==> src/rtl/shared_net_arbiter.sv <==
// Round-robin arbiter for one shared output net. One requester owns the net
// at a time; its data slice is muxed onto bus_out and its tenure is capped
// at MAX_HOLD cycles (0 = no cap). A one-cycle idle gap separates grants so
// the priority pointer can advance past the previous owner.
//
// state | meaning
// IDLE  | no grant active; arbitrate among req starting at ptr
// GRANT | gnt_id owns the net; watch for release, drop or hold cap
module shared_net_arbiter #(
  parameter int N_REQ    = 4,
  parameter int DATA_W   = 1,
  parameter int MAX_HOLD = 8
) (
  input  logic                     clk,
  input  logic                     rst,
  input  logic [N_REQ-1:0]         req,
  input  logic [N_REQ-1:0]         rel,
  input  logic [N_REQ*DATA_W-1:0]  din,
  output logic [N_REQ-1:0]         gnt,
  output logic [$clog2(N_REQ)-1:0] gnt_id,
  output logic                     busy,
  output logic [DATA_W-1:0]        bus_out,
  output logic                     timeout
);

  localparam int IDW = $clog2(N_REQ);
  localparam int HW  = (MAX_HOLD > 1) ? $clog2(MAX_HOLD) : 1;
  // With no cap the counter parks at 0; the cap compare is disabled anyway.
  localparam logic [HW-1:0]    HLAST   = (MAX_HOLD > 0) ? HW'(MAX_HOLD - 1) : '0;
  localparam logic [IDW-1:0]   LAST_ID = IDW'(N_REQ - 1);
  localparam logic [N_REQ-1:0] ONE     = N_REQ'(1);

  typedef enum logic {IDLE, GRANT} state_t;

  state_t          state;
  logic [IDW-1:0]  ptr;
  logic [HW-1:0]   hcnt;
  logic [IDW-1:0]  win;
  logic            found;
  int              idx;
  logic            owner_rel;
  logic            owner_drop;
  logic            hold_end;

  // Winner search: first requester at or after ptr, wrapping modulo N_REQ
  // without needing N_REQ to be a power of two.
  always_comb begin
    win   = '0;
    found = 1'b0;
    idx   = 0;
    for (int k = 0; k < N_REQ; k++) begin
      idx = int'(ptr) + k;
      if (idx >= N_REQ) idx = idx - N_REQ;
      if (!found && req[idx]) begin
        found = 1'b1;
        win   = IDW'(idx);
      end
    end
  end

  // End-of-tenure conditions for the current owner only.
  always_comb begin
    owner_rel  = rel[gnt_id];
    owner_drop = !req[gnt_id];
    hold_end   = (MAX_HOLD != 0) && (hcnt == HLAST);
  end

  // Arbitration FSM with registered grant, id and timeout pulse.
  always_ff @(posedge clk or posedge rst) begin
    if (rst) begin
      state   <= IDLE;
      gnt     <= '0;
      gnt_id  <= '0;
      ptr     <= '0;
      hcnt    <= '0;
      timeout <= 1'b0;
    end else begin
      timeout <= 1'b0;
      case (state)
        IDLE: begin
          if (found) begin
            gnt    <= ONE << win;
            gnt_id <= win;
            hcnt   <= '0;
            state  <= GRANT;
          end
        end
        GRANT: begin
          if (hcnt != HLAST) hcnt <= hcnt + 1'b1;
          if (owner_rel || owner_drop || hold_end) begin
            gnt     <= '0;
            state   <= IDLE;
            ptr     <= (gnt_id == LAST_ID) ? '0 : gnt_id + 1'b1;
            timeout <= hold_end && !owner_rel && !owner_drop;
          end
        end
        default: state <= IDLE;
      endcase
    end
  end

  assign busy = |gnt;

  // Net mux keyed on the one-hot grant so an idle net reads as zero.
  always_comb begin
    bus_out = '0;
    for (int i = 0; i < N_REQ; i++) begin
      if (gnt[i]) bus_out = din[i*DATA_W +: DATA_W];
    end
  end

endmodule

==> config.mk <==
export PLATFORM = asap7
export DESIGN_NAME = shared_net_arbiter
export DESIGN_NICKNAME = d
export VERILOG_FILES = /design/src/rtl/shared_net_arbiter.sv
export SDC_FILE = /design/constraint.sdc
export NUM_CORES = 1
export LEC_CHECK = 0
export BUFFER_PORTS_ARGS = -buffer_cell BUFx2_ASAP7_75t_R
export CAP_MARGIN = 5
export CORE_AREA = 1 1 6.2 6.4
export CORNER = WC
export CTS_CLUSTER_SIZE = 25
export DETAILED_ROUTE_END_ITERATION = 8
export DIE_AREA = 0 0 7.2 7.4
export PLACE_DENSITY = 0.73
export REMOVE_ABC_BUFFERS = 1
export SLEW_MARGIN = 5
export SYNTH_ARGS = -nofsm -noshare
export SYNTH_HDL_FRONTEND = slang
export SYNTH_SLANG_ARGS = --single-unit
==> constraint.sdc <==
# times in ps, capacitances in fF
create_clock -name clk -period 350 [get_ports clk]
set_clock_uncertainty 5 [all_clocks]
set_input_delay 17.5 -clock clk [delete_from_list [all_inputs] [get_ports clk]]
set_output_delay 17.5 -clock clk [all_outputs]
set_load 3 [all_outputs]
# == Word level (Yosys, flattened, before mapping) ==
# Cells that the tools add are included.
# op_classes
order_cmp,9
n_shift,1
n_eq_ne,6
add_sub_neg,9
reduce_logical,17
n_mux,44
bitwise_logic,1
# ops
operator,n
< comparator 32 x 4 -> 1 bit (second input constant),4
two-way mux 32 bit,4
two-way mux 1 bit,22
binary-select mux 1 bit (select 2 bit),6
subtractor 3 x 3 -> 4 bit (second input constant),3
two-way mux 2 bit,5
greater-or-equal comparator 3 bit (second input constant),3
two-way mux 4 bit,2
one-hot mux 4 bit (2 select lines),1
AND reduction 2 bit,4
adder 2 x 2 -> 3 bit (second input constant),2
two-way mux 3 bit,2
one-hot mux 3 bit (2 select lines),1
logical AND 1 bit,5
logical NOT 1 bit,5
!= test 2 x 1 -> 1 bit (second input constant),2
OR reduction 4 bit,1
left shift 1 x 2 -> 4 bit (first input constant),1
subtractor 2 x 3 -> 4 bit (second input constant),1
adder 2 x 1 -> 3 bit (second input constant),1
adder 3 x 1 -> 3 bit (second input constant),1
equality test 3 bit (second input constant),1
greater-or-equal comparator 2 x 3 -> 1 bit (second input constant),1
< comparator 2 x 3 -> 1 bit (second input constant),1
other kinds (7),8
# totals
elab_cells,93
ff_bits,13
out_inout_bits,9
input_bits,14

# == Longest topological paths before layout ==
# Gate-level depths: netlist of the first run.
# logic_depth
ltp_word,18
ltp_mapped,5
mapped_depth_nobuf,5

# == Worst setup path after synthesis of the first run ==
# Ideal clock, no wire load.
# synth_path
path_type,register -> register
start,register gnt_id[0]
end,register state
n_path_buf,1
t_required_ps,334.4
stages_incl_launch_ff,6
path_slack_ps,-37.7
synth_period_minus_slack_ps,387.7
arrival_time_ps,372.2
setup_time_ps,10.6
path_cell_list,DFFASRHQNx1 > INVx2 > AND4x2 > OR5x2 > OA211x2 > BUFx6f
# synth_between
elab_chain_len,7
word_cells_on_any_way,9
cone_classes,6 x mux; 3 x reduce/logical
# synth_rtl
element,line,source
start: declaration,20,"output logic [$clog2(N_REQ)-1:0] gnt_id,"
start signal: assignment,83,gnt_id <= win;
binary-select mux 1 bit (select 2 bit),64,owner_drop = !req[gnt_id];
two-way mux 1 bit (implied by the code),64,
logical NOT 1 bit,64,
logical OR 1 bit * (2 in series),90,if (owner_rel || owner_drop || hold_end) begin
two-way mux 1 bit *,90,
one-hot mux 1 bit (2 select lines) *,79,case (state)
end signal: assignment,85,state <= GRANT;
end signal: assignment,92,state <= IDLE;
end signal: assignment,97,default: state <= IDLE;
end: declaration,35,state_t state;
# Every way passes the cells marked *; elsewhere a longest branch is shown, timed or not. The select of a mux whose other input is x is not followed.
# A chain may end at the register's enable or synchronous reset.

# == Worst setup path in the final report of the first run ==
# layout_path
start,register gnt_id[1]
end,register gnt[1]
# layout_between
elab_chain_len,7
word_cells_on_any_way,9
cone_classes,1 x eq/ne; 4 x mux; 4 x reduce/logical
# layout_rtl
element,line,source
binary-select mux 1 bit (select 2 bit),64,
two-way mux 1 bit (implied by the code),64,
logical NOT 1 bit,64,
logical OR 1 bit * (2 in series),90,
!= test 2 x 1 -> 1 bit (no source line) *,-,
AND reduction 2 bit (no source line) *,-,
end signal: assignment,82,gnt <= ONE << win;
end: declaration,19,"output logic [N_REQ-1:0] gnt,"
# Marks and branches as above.

==> flow_summary.ini, run 1 <==
[synth]
synthTopCellsByArea = DFFASRHQNx1 42%, INVx1 8.1%, OA21x2 5.2%, AO221x1 4.9%, OAI22x1 4.9%
ys_seq_area_frac = 0.4157
synthAdderAreaFrac = 0
synth-seq-cells = 13
yosysWarnings = 1
yosysTopAreaCellShare = 0.4157
synthTopCellsByCount = 22 x INVx1, 13 x DFFASRHQNx1, 6 x OA21x2, 5 x AO21x1, 5 x NAND2x1
yosysMostFrequentCell = INVx1
ys_types = 27
synth_comb_area_leader = compound AO/OA/AOI/OAI gates
async_flop_share = 1.000
synthSimpleGateAreaFrac = 0.1894
synth_cells = 90
synth_xor_area_frac = 0.01353
netlist_area_um2 = 11.85
synth_compound_area_frac = 0.2681
avgSynthCellArea_um2 = 0.1317
synth_top_cell_by_area = DFFASRHQNx1
synthFlopType = DFFASRHQNx1

[grt]
grt_use_total = 0.06033
grt_pass1_vias = 951
grt-ovfl-total = 0
grt_max_degree = 14
grt_pass1_wl_um = 395

[place]
place.gp.congestion = 0.4729
placed_cell_area_um2 = 15.38
hpwl_um = 198.1
post-place-ws_ps = -7.255
placed_cells = 167
port_buffers = 22

[worst_setup_path]
path_max_fanout = 5
worstSetupEndpointType = flop
cp.required_ps = 401
cp_slowest_cell = DFFASRHQNx1
worstPathCellList = INVx2 > AND4x2 > OR5x2 > NAND3x1 > OAI22x1
cp_top_family = simple AND/OR/NAND/NOR gates
cp.arrival_ps = 411
timing.critical_path.buf_inv = 1
r2r-start = gnt_id[1]$_DFFE_PP0P_
reg2reg_setup_slack_ps = -10
worst_r2r_endpoint = gnt[1]$_DFFE_PP0P_
criticalPathCategory = flop to flop
crit_path_max_incr_delay_ps = 110
cp-start-kind = flop
reg2reg_depth = 5

[pwr]
share_comb_of_total_power = 0.624
seqPwrFrac = 0.290
power.total_uw = 235.8
switching_share = 0.4194
peakVddDrop_mv = 6.119
power.density_mw_per_mm2 = 14740
clkPwrFrac = 0.086
p_sw_uw = 98.88
p_int_uw = 136.7
p_leak_nw = 148.6

[timing]
worst_pin_slew_ps = 164.7
rsz0062_at_grt = true
period_share = 1.030
finalCriticalPeriod_ps = 360.4
max_freq_ghz = 2.775
setup_viol = 6
report.final.hold_viol_count = 0
setup_slack_ps = -10.37
slew-limit-headroom = 0.4852
drv_slew = 0

[die]
initial_core_util = 0.4504
die_h_um = 7.400
coreArea_um2 = 26.32
fp-row-count = 19
fp.dieW_um = 7.200
dieArea_um2 = 53.28
ios = 23

[hold_path]
hold_class = input pin to flop
hold_path_end = gnt[2]$_DFFE_PP0P_
whs_path_depth = 4
min_from = req[1]

[flow_run]
max_cap_violations = 0

[clocking]
clockBufferDepth = 2
numCtsBuffers = 3
clk_latency_ps = 62
cts_root_buf = BUFx2
clkSlewWorstSetupHoldPaths_ps = 36
h-tree-depth = 1
clock_sinks = 13
cts_tree = done

[status]
violations = negative setup slack
outcome = finished, violations left

[route]
drc_errors = 0
dr.pass1.iters = 2
wl_per_cell_um = 1.389
via_per_inst = 5.554
routed_wl_um = 243
drt-initial-drc-count = 19
antenna_left = 0
vias = 972

[finish]
multi_input_area_um2 = 5.584
seqCellArea_um2 = 4.928
nFillCells = 153
area_delta_synth_final_pct = 34.93
design_area_um2 = 15.99
final_layout_size_suffix_gt1_frac = 0.4088
fin_nets = 152
final-instance-count-excl-fill = 175
antenna_cells = 0
finalCoreUtilization = 0.6078
## layout make-up
cell class / instances / area share
Multi-Input combinational cell: 50 / 0.3491
Inverter: 24 / 0.06746
Tie cell: 13 / 0.03555
Tap cell: 38 / 0.06928
Timing Repair Buffer: 33 / 0.1522
Sequential cell: 13 / 0.3081
Clock buffer: 4 / 0.01823
## power groups by stage
stage / Clock [mW] / Sequential, mW / Combinational (mW)
floorplan: 0 / 0.0753 / 0.0997
global placement: 0 / 0.0706 / 0.138
detailed placement: 0 / 0.0709 / 0.140
CTS: 0.0204 / 0.0687 / 0.145
global route: 0.0217 / 0.0695 / 0.154
finish: 0.0203 / 0.0684 / 0.147
## metal layers
layer,up-vias,GRT usage,wire length [um]
M3,63,0.1275,123
M7,-,0,0
M6,0,0,0
M4,17,0.01596,25
M2,504,0.1175,78
M1,388,-,-
M5,0,0.03521,15
## state kept, by name (all words and copies together), names as in the netlist
name and flops:
gnt_id 2, hcnt 3, gnt 4, ptr 2, timeout 1, state 1
## kinds of logic (layout without fill, tap and decap cells)
group                     after synthesis  in the layout
xor gates and xnor gates                1              1
and+or+nand+nor                        22             22
buffers and inverters                  26             61
other                                   1             13
DFF                                    13             13
AOI/OAI and AO/OA                      27             27
## worst min-delay path: stages
cell and delay [ps]:
BUFx2 27, INVx1 18, AOI22x1 23, OAI22x1 16
## placed cells by master (no fill, tap or decap), drive strengths merged, types with 2 or more instances in the layout
master and instances:
AO221 4, INV 24, AND4 5, TIEHI 13, AO21 5, AND3 3, OAI22 4, OR4 2
OA211 2, DFFASRHQN 13, OA21 6, OAI21 3, NAND2 5, BUF 37, AOI21 2, OR3 2
## metrics by stage
stage | hold slack [ps] | TNS [ps]
finish | 8.089 | -53.92
detailed placement | 62.79 | -35.35
floorplan | 26.16 | -184.6
global placement | 60.65 | 0
global route | 9.333 | -107.9
CTS | 7.099 | -47.18
## worst max path at each step
stage / startpoint / slack [ps] / endpoint / cells past startpoint
floorplan: gnt_id[0]$_DFFE_PP0P_ / -31 / ptr[1]$_DFFE_PP0P_ / 5
global placement: gnt_id[1]$_DFFE_PP0P_ / 2 / ptr[1]$_DFFE_PP0P_ / 5
detailed placement: gnt_id[1]$_DFFE_PP0P_ / -7 / ptr[1]$_DFFE_PP0P_ / 5
CTS: gnt_id[1]$_DFFE_PP0P_ / -9 / gnt[1]$_DFFE_PP0P_ / 5
global route: gnt_id[0]$_DFFE_PP0P_ / -20 / gnt[1]$_DFFE_PP0P_ / 5
finish: gnt_id[1]$_DFFE_PP0P_ / -10 / gnt[1]$_DFFE_PP0P_ / 5
## timing repair
action,CTS,global route
endpoints found under the hold margin,13,0
setup buffers,2,1
endpoints found under the setup margin,7,7
gates resized for setup,0,1
hold buffers,1,0
No activity file was read; power rests on OpenSTA's default activity.
==> run 2: changes to the inputs <==
- ABC_AREA: default -> 1
- CORE_AREA: 1 1 6.2 6.4 -> 1 1 6.4 7.9
- CTS_CLUSTER_SIZE: 25 -> 12
- DIE_AREA: 0 0 7.2 7.4 -> 0 0 7.4 8.9
- PLACE_DENSITY: 0.73 -> 0.77
==> run 2 against run 1 <==
The flow still finishes with violations (negative setup slack). Sequential power is 6.3% lower. Synthesized cell count is 50% higher. Critical path depth increased by 6. Hold slack better by 3.1 ps. Global-route usage is 1.2 points higher. Sequential cell count is the same. Synthesized area up 49%. Via count is 40% higher. Clock power about the same. Die area is 24% higher. Fmax down 15%. Critical path type unchanged. Critical endpoint is now gnt[3]$_DFFE_PP0P_.
==> flow_summary.ini, run 2 <==
[clocking]
clk_latency_ps = 62
cts_root_buf = BUFx2
clock_sinks = 13
cts_tree = done
clockBufferDepth = 2
h-tree-depth = 1
clkSlewWorstSetupHoldPaths_ps = 40
numCtsBuffers = 3

[worst_setup_path]
reg2reg_depth = 11
worstSetupEndpointType = flop
cp.arrival_ps = 449
worst_r2r_endpoint = gnt[3]$_DFFE_PP0P_
path_max_fanout = 5
crit_path_max_incr_delay_ps = 106
reg2reg_setup_slack_ps = -73
r2r-start = ptr[0]$_DFFE_PP0P_
criticalPathCategory = flop to flop
cp-start-kind = flop
cp.required_ps = 377
worstPathCellList = BUFx6f > BUFx6f > NAND2x2 > NAND2x2 > NAND2x2 > NOR2x2 > NAND2x2 > NOR2x2 > INVx2 > OAI21x1 > OAI21x1
cp_slowest_cell = DFFASRHQNx1
crit_start = ptr[0]$_DFFE_PP0P_
crit_top_cell = NAND2x2

[die]
coreArea_um2 = 36.09
dieArea_um2 = 65.86
fp-row-count = 25
die_h_um = 8.900
ios = 23
fp.dieW_um = 7.400
initial_core_util = 0.4897

[place]
place.gp.congestion = 0.5169
port_buffers = 22
post-place-ws_ps = -74.43
hpwl_um = 303.1

[finish]
final_layout_size_suffix_gt1_frac = 0.4764
layout_commonest_cell = BUFx2
top_register = gnt
final_cell_mix = 53 x BUFx2, 15 x NOR2x1, 15 x OAI21x1, 14 x INVx1
largest_register_ffs = 4
area_delta_synth_final_pct = 42.41
fin_nets = 227
reg_top3 = gnt x4, hcnt x3
antenna_cells = 0

[route]
highest_layer = M5
routed_wl_um = 347
drc_errors = 0
route.m3.wl_um = 204
wl_m2_um = 111
dr.pass1.iters = 4
vias = 1364
via_per_inst = 5.206
wl_per_cell_um = 1.324
antenna_left = 0
wl_m4_um = 26
drt-initial-drc-count = 15

[timing]
setup_slack_ps = -72.71
max_freq_ghz = 2.366
rsz0062_at_grt = true
worst_pin_slew_ps = 172.2
slew-limit-headroom = 0.4620
setup_viol = 13
finalCriticalPeriod_ps = 422.7
report.final.hold_viol_count = 0
drv_slew = 0
period_share = 1.208
hold_ws_ps = 11.16

[synth]
async_flop_share = 1.000
netlist_area_um2 = 17.67
synthFlopType = DFFASRHQNx1
avgSynthCellArea_um2 = 0.1309
yosysTopAreaCellShare = 0.2789
synthTopCellsByCount = 16 x INVx1, 16 x NOR2x1, 15 x OAI21x1, 14 x NAND2x1, 13 x DFFASRHQNx1
synth-seq-cells = 13
ys_types = 28
synth_top_cell_by_area = DFFASRHQNx1
yosysWarnings = 1
synth_cells = 135
ys_seq_area_frac = 0.2789
synthTopCellsByArea = DFFASRHQNx1 28%, OAI21x1 9.9%, NOR2x1 7.9%, NAND2x1 6.9%, NAND2x2 6.6%

[grt]
grt_pass1_wl_um = 604
grt_max_degree = 14
grt_use_total = 0.07208
grt_pass1_vias = 1430
grt-ovfl-total = 0

[hold_path]
hold_class = input pin to asynchronous set/reset pin

[pwr]
power.density_mw_per_mm2 = 16990
peakVddDrop_mv = 8.260
power.total_uw = 427.5
p_leak_nw = 255.1

[status]
violations = negative setup slack
outcome = finished, violations left

[flow_run]
max_cap_violations = 0
[run 2: changes by cell type after synthesis, sizes merged, moves of 7 or more]
cell,previous run,this run
NAND2,5,22
NOR2,1,22
NAND3,1,8
OAI21,3,15
[run 2: worst max-delay path, delay by kind of cell (launching register included)]
family / cells / cell delay, ps
and+or+nand+nor: 6 / 141
buffers and inverters: 3 / 87
AOI/OAI and AO/OA: 2 / 50
DFF: 1 / 106
[run 2: logic make-up after synthesis]
| group | synth area share |
|---|---|
| AOI/OAI and AO/OA | 0.1889 |
| xor gates and xnor gates | 0.03713 |
| and+or+nand+nor | 0.4175 |
| other | 0.002475 |
| buffers and inverters | 0.07508 |
| DFF | 0.2789 |
[run 2: worst max path at each step]
stage          slack [ps]                     to
6_report              -73     gnt[3]$_DFFE_PP0P_
5_1_grt               -83  gnt_id[1]$_DFFE_PP0P_
4_1_cts               -72     gnt[3]$_DFFE_PP0P_
3_5_place_dp          -74     gnt[3]$_DFFE_PP0P_
3_3_place_gp          -68     gnt[2]$_DFFE_PP0P_
2_1_floorplan        -168     gnt[3]$_DFFE_PP0P_
[run 2: metal layers]
metal	vias to the layer above	GRT usage
M4	5	0.02262
M5	0	0.01539
M2	733	0.1352
M3	56	0.1691
M7	-	0
M6	0	0
M1	570	-
[run 2: where the power goes]
part	internal [mW]	switching [mW]	total, mW
Sequential	0.0514	0.0126	0.0641
Clock	0.00902	0.0115	0.0205
Combinational	0.157	0.186	0.343
Total	0.218	0.210	0.428
[run 2: final cells by class]
cell class	instances	area, um^2
inverter	20	1.108
timing repair buffer	63	5.205
multi-input combinational	99	11.61
tap	50	1.458
tie	13	0.5686
fill	189	10.92
sequential	13	4.928
clock buffer	4	0.2916
[run 2: timing repair]
item | 4_1_cts | 5_1_grt
endpoints found under the setup margin | 13 | 13
gates resized for setup | 14 | 9
hold buffers | 1 | 0
endpoints found under the hold margin | 13 | 0
setup buffers | 5 | 1
pin swaps | 13 | 8
cloned | 1 | 0
[run 2: per-stage QoR]
| stage | instances | TNS (ps) | util | instance area (um^2) |
|---|---|---|---|---|
| 6_report | 262 | -604.7 | 0.6974 | 25.17 |
| 5_1_grt | 262 | -752.0 | 0.6974 | 25.17 |
| 4_1_cts | 261 | -627.0 | 0.6893 | 24.87 |
| 3_5_place_dp | 250 | -598.3 | 0.6537 | 23.59 |
| 3_3_place_gp | 250 | -550.1 | 0.6537 | 23.59 |
| 2_1_floorplan | 145 | -1519 | - | 17.86 |
==> run 3: changes to the inputs <==
- BUFFER_PORTS_ARGS: -buffer_cell BUFx2_ASAP7_75t_R -> default
- CORE_AREA: 1 1 6.4 7.9 -> 1 1 6.2 7.6
- DIE_AREA: 0 0 7.4 8.9 -> 0 0 7.2 8.6
- DONT_BUFFER_PORTS: default -> 1
- PLACE_DENSITY: 0.77 -> 0.75
- SETUP_SLACK_MARGIN: default -> 20.0
==> run 3 against run 2 <==
The flow still finishes with violations (negative setup slack). Largest power group unchanged. Fmax grew 0.62%. Clock power is essentially flat. Setup slack gained 2.6 ps. Sequential share of layout area grew 1.6 points. Critical path depth is the same.
==> flow_summary.ini, run 3 (synthesized netlist as in run 2, its figures left out) <==
[flow_run]
max_cap_violations = 0

[route]
dr.pass1.iters = 4
drt-initial-drc-count = 7
vias = 1258
antenna_left = 0
wl_per_cell_um = 1.363
drc_errors = 0
via_per_inst = 5.308
routed_wl_um = 323

[worst_setup_path]
cp_top_family = simple AND/OR/NAND/NOR gates
cp.required_ps = 377
reg2reg_setup_slack_ps = -70
path_max_fanout = 8
cp-start-kind = flop
worstPathCellList = BUFx6f > BUFx6f > NAND2x2 > NAND2x2 > BUFx3 > NAND2x1 > NAND2x1 > AOI21x1 > NAND2x2 > NAND3x2 > OAI21x1
r2r-start = ptr[0]$_DFFE_PP0P_
worstSetupEndpointType = flop
cp.arrival_ps = 447
crit_path_max_incr_delay_ps = 94
reg2reg_depth = 11
crit_top_cell = NAND2x2
cp_slowest_cell = DFFASRHQNx1
criticalPathCategory = flop to flop
timing.critical_path.buf_inv = 3
worst_r2r_endpoint = gnt[3]$_DFFE_PP0P_

[pwr]
switching_share = 0.5017
power.total_uw = 405.8
seqPwrFrac = 0.157
share_comb_of_total_power = 0.792
clkPwrFrac = 0.051
power.density_mw_per_mm2 = 17470
p_int_uw = 202.0
peakVddDrop_mv = 7.675
p_leak_nw = 224.1
p_sw_uw = 203.6

[place]
place.gp.congestion = 0.5498
port_buffers = 0
placed_cells = 224
hpwl_um = 279

[finish]
nFillCells = 178
final-instance-count-excl-fill = 237
layout_commonest_cell = BUFx2
top_register = gnt
fin_nets = 204
final_cell_mix = 32 x BUFx2, 16 x NOR2x1, 15 x OAI21x1
reg_top3 = gnt x4, hcnt x3
antenna_cells = 0
multi_input_area_um2 = 11.61
final_layout_size_suffix_gt1_frac = 0.4180
area_delta_synth_final_pct = 31.44
seqCellArea_um2 = 4.928
largest_register_ffs = 4

[timing]
worst_pin_slew_ps = 92.99
report.final.hold_viol_count = 0
setup_slack_ps = -70.11
setup_viol = 12
rsz0062_at_grt = true
drv_slew = 0
max_freq_ghz = 2.380
slew-limit-headroom = 0.7094
finalCriticalPeriod_ps = 420.1
period_share = 1.200

[die]
initial_core_util = 0.5316
coreArea_um2 = 33.24
ios = 23
fp-row-count = 24
dieArea_um2 = 61.92
die_h_um = 8.600
fp.dieW_um = 7.200

[clocking]
clock_sinks = 13
clk_latency_ps = 63
clockBufferDepth = 2
clkSlewWorstSetupHoldPaths_ps = 41
numCtsBuffers = 3
cts_tree = done
cts_root_buf = BUFx2
h-tree-depth = 1

[hold_path]
hold_path_end = timeout$_DFF_PP0_
hold_class = input pin to flop
min_from = rel[0]
whs_path_depth = 4

[status]
outcome = finished, violations left
violations = negative setup slack

[grt]
grt_pass1_vias = 1303
grt-ovfl-total = 0
grt_pass1_wl_um = 560
grt_max_degree = 14
grt_use_total = 0.06965
## run 3: cell types whose count changed in the layout (fill, tap and decap cells not counted), sizes merged
cell / delta
BUF: -23
## run 3: power groups by stage
| stage | Combinational, mW | Sequential (mW) | Clock [mW] |
|---|---|---|---|
| after floorplan | 0.217 | 0.0753 | 0 |
| after global placement | 0.302 | 0.0638 | 0 |
| after detailed placement | 0.307 | 0.0645 | 0 |
| after CTS | 0.323 | 0.0641 | 0.0203 |
| after global routing | 0.337 | 0.0650 | 0.0217 |
| final | 0.321 | 0.0638 | 0.0206 |
## run 3: timing repair
item,CTS,global route
gates cloned,0,0
setup buffers,6,0
gates resized for setup,14,1
endpoints found under the setup margin,14,14
pin swaps,18,7
hold buffers,3,0
endpoints found under the hold margin,13,0
## run 3: how the worst max path moves through the flow
stage | start | end | slack, ps | depth (start not counted)
2_1_floorplan | ptr[0]$_DFFE_PP0P_ | gnt[3]$_DFFE_PP0P_ | -168 | 10
3_3_place_gp | ptr[0]$_DFFE_PP0P_ | gnt[3]$_DFFE_PP0P_ | -65 | 10
3_5_place_dp | ptr[0]$_DFFE_PP0P_ | gnt[1]$_DFFE_PP0P_ | -74 | 10
4_1_cts | ptr[0]$_DFFE_PP0P_ | gnt[1]$_DFFE_PP0P_ | -69 | 11
5_1_grt | ptr[0]$_DFFE_PP0P_ | gnt[3]$_DFFE_PP0P_ | -86 | 11
6_report | ptr[0]$_DFFE_PP0P_ | gnt[3]$_DFFE_PP0P_ | -70 | 11
## run 3: final cells by class
| type | count | share of cell area |
|---|---|---|
| clock buffers | 4 | 0.01255 |
| inverters | 20 | 0.04771 |
| multi-input cells | 99 | 0.4997 |
| flip-flops and latches | 13 | 0.2122 |
| well taps | 48 | 0.06026 |
| tie cells | 13 | 0.02448 |
| repair buffers | 40 | 0.1431 |
## run 3: layer usage
metal / global-route usage / up-vias / wire (um) / part of all wire
M5: 0.01515 / 0 / 5 / 0.015
M4: 0.02624 / 9 / 42 / 0.13
M1: - / 524 / - / -
M2: 0.1348 / 652 / 99 / 0.31
M6: 0 / 0 / 0 / 0
M3: 0.1572 / 73 / 176 / 0.54
M7: 0 / - / 0 / 0
## run 3: metrics by stage
step / cell area [um^2] / hold WS, ps / TNS, ps / utilization / worst slack, ps
final: 23.23 / 11.10 / -611.2 / 0.6987 / -70.11
after global routing: 23.23 / 8.842 / -772.8 / 0.6987 / -85.64
after floorplan: 17.86 / 26.16 / -1519 / - / -167.8
after detailed placement: 21.84 / 36.86 / -624.0 / 0.6570 / -74.27
after CTS: 23.21 / 10.15 / -601.9 / 0.6982 / -68.91
after global placement: 21.84 / 35.48 / -535.8 / 0.6570 / -64.97
## run 3: worst min-delay path, stage by stage
cell and delay (ps):
OR3x1 19, NAND3x1 16, BUFx2 30, AND3x1 21
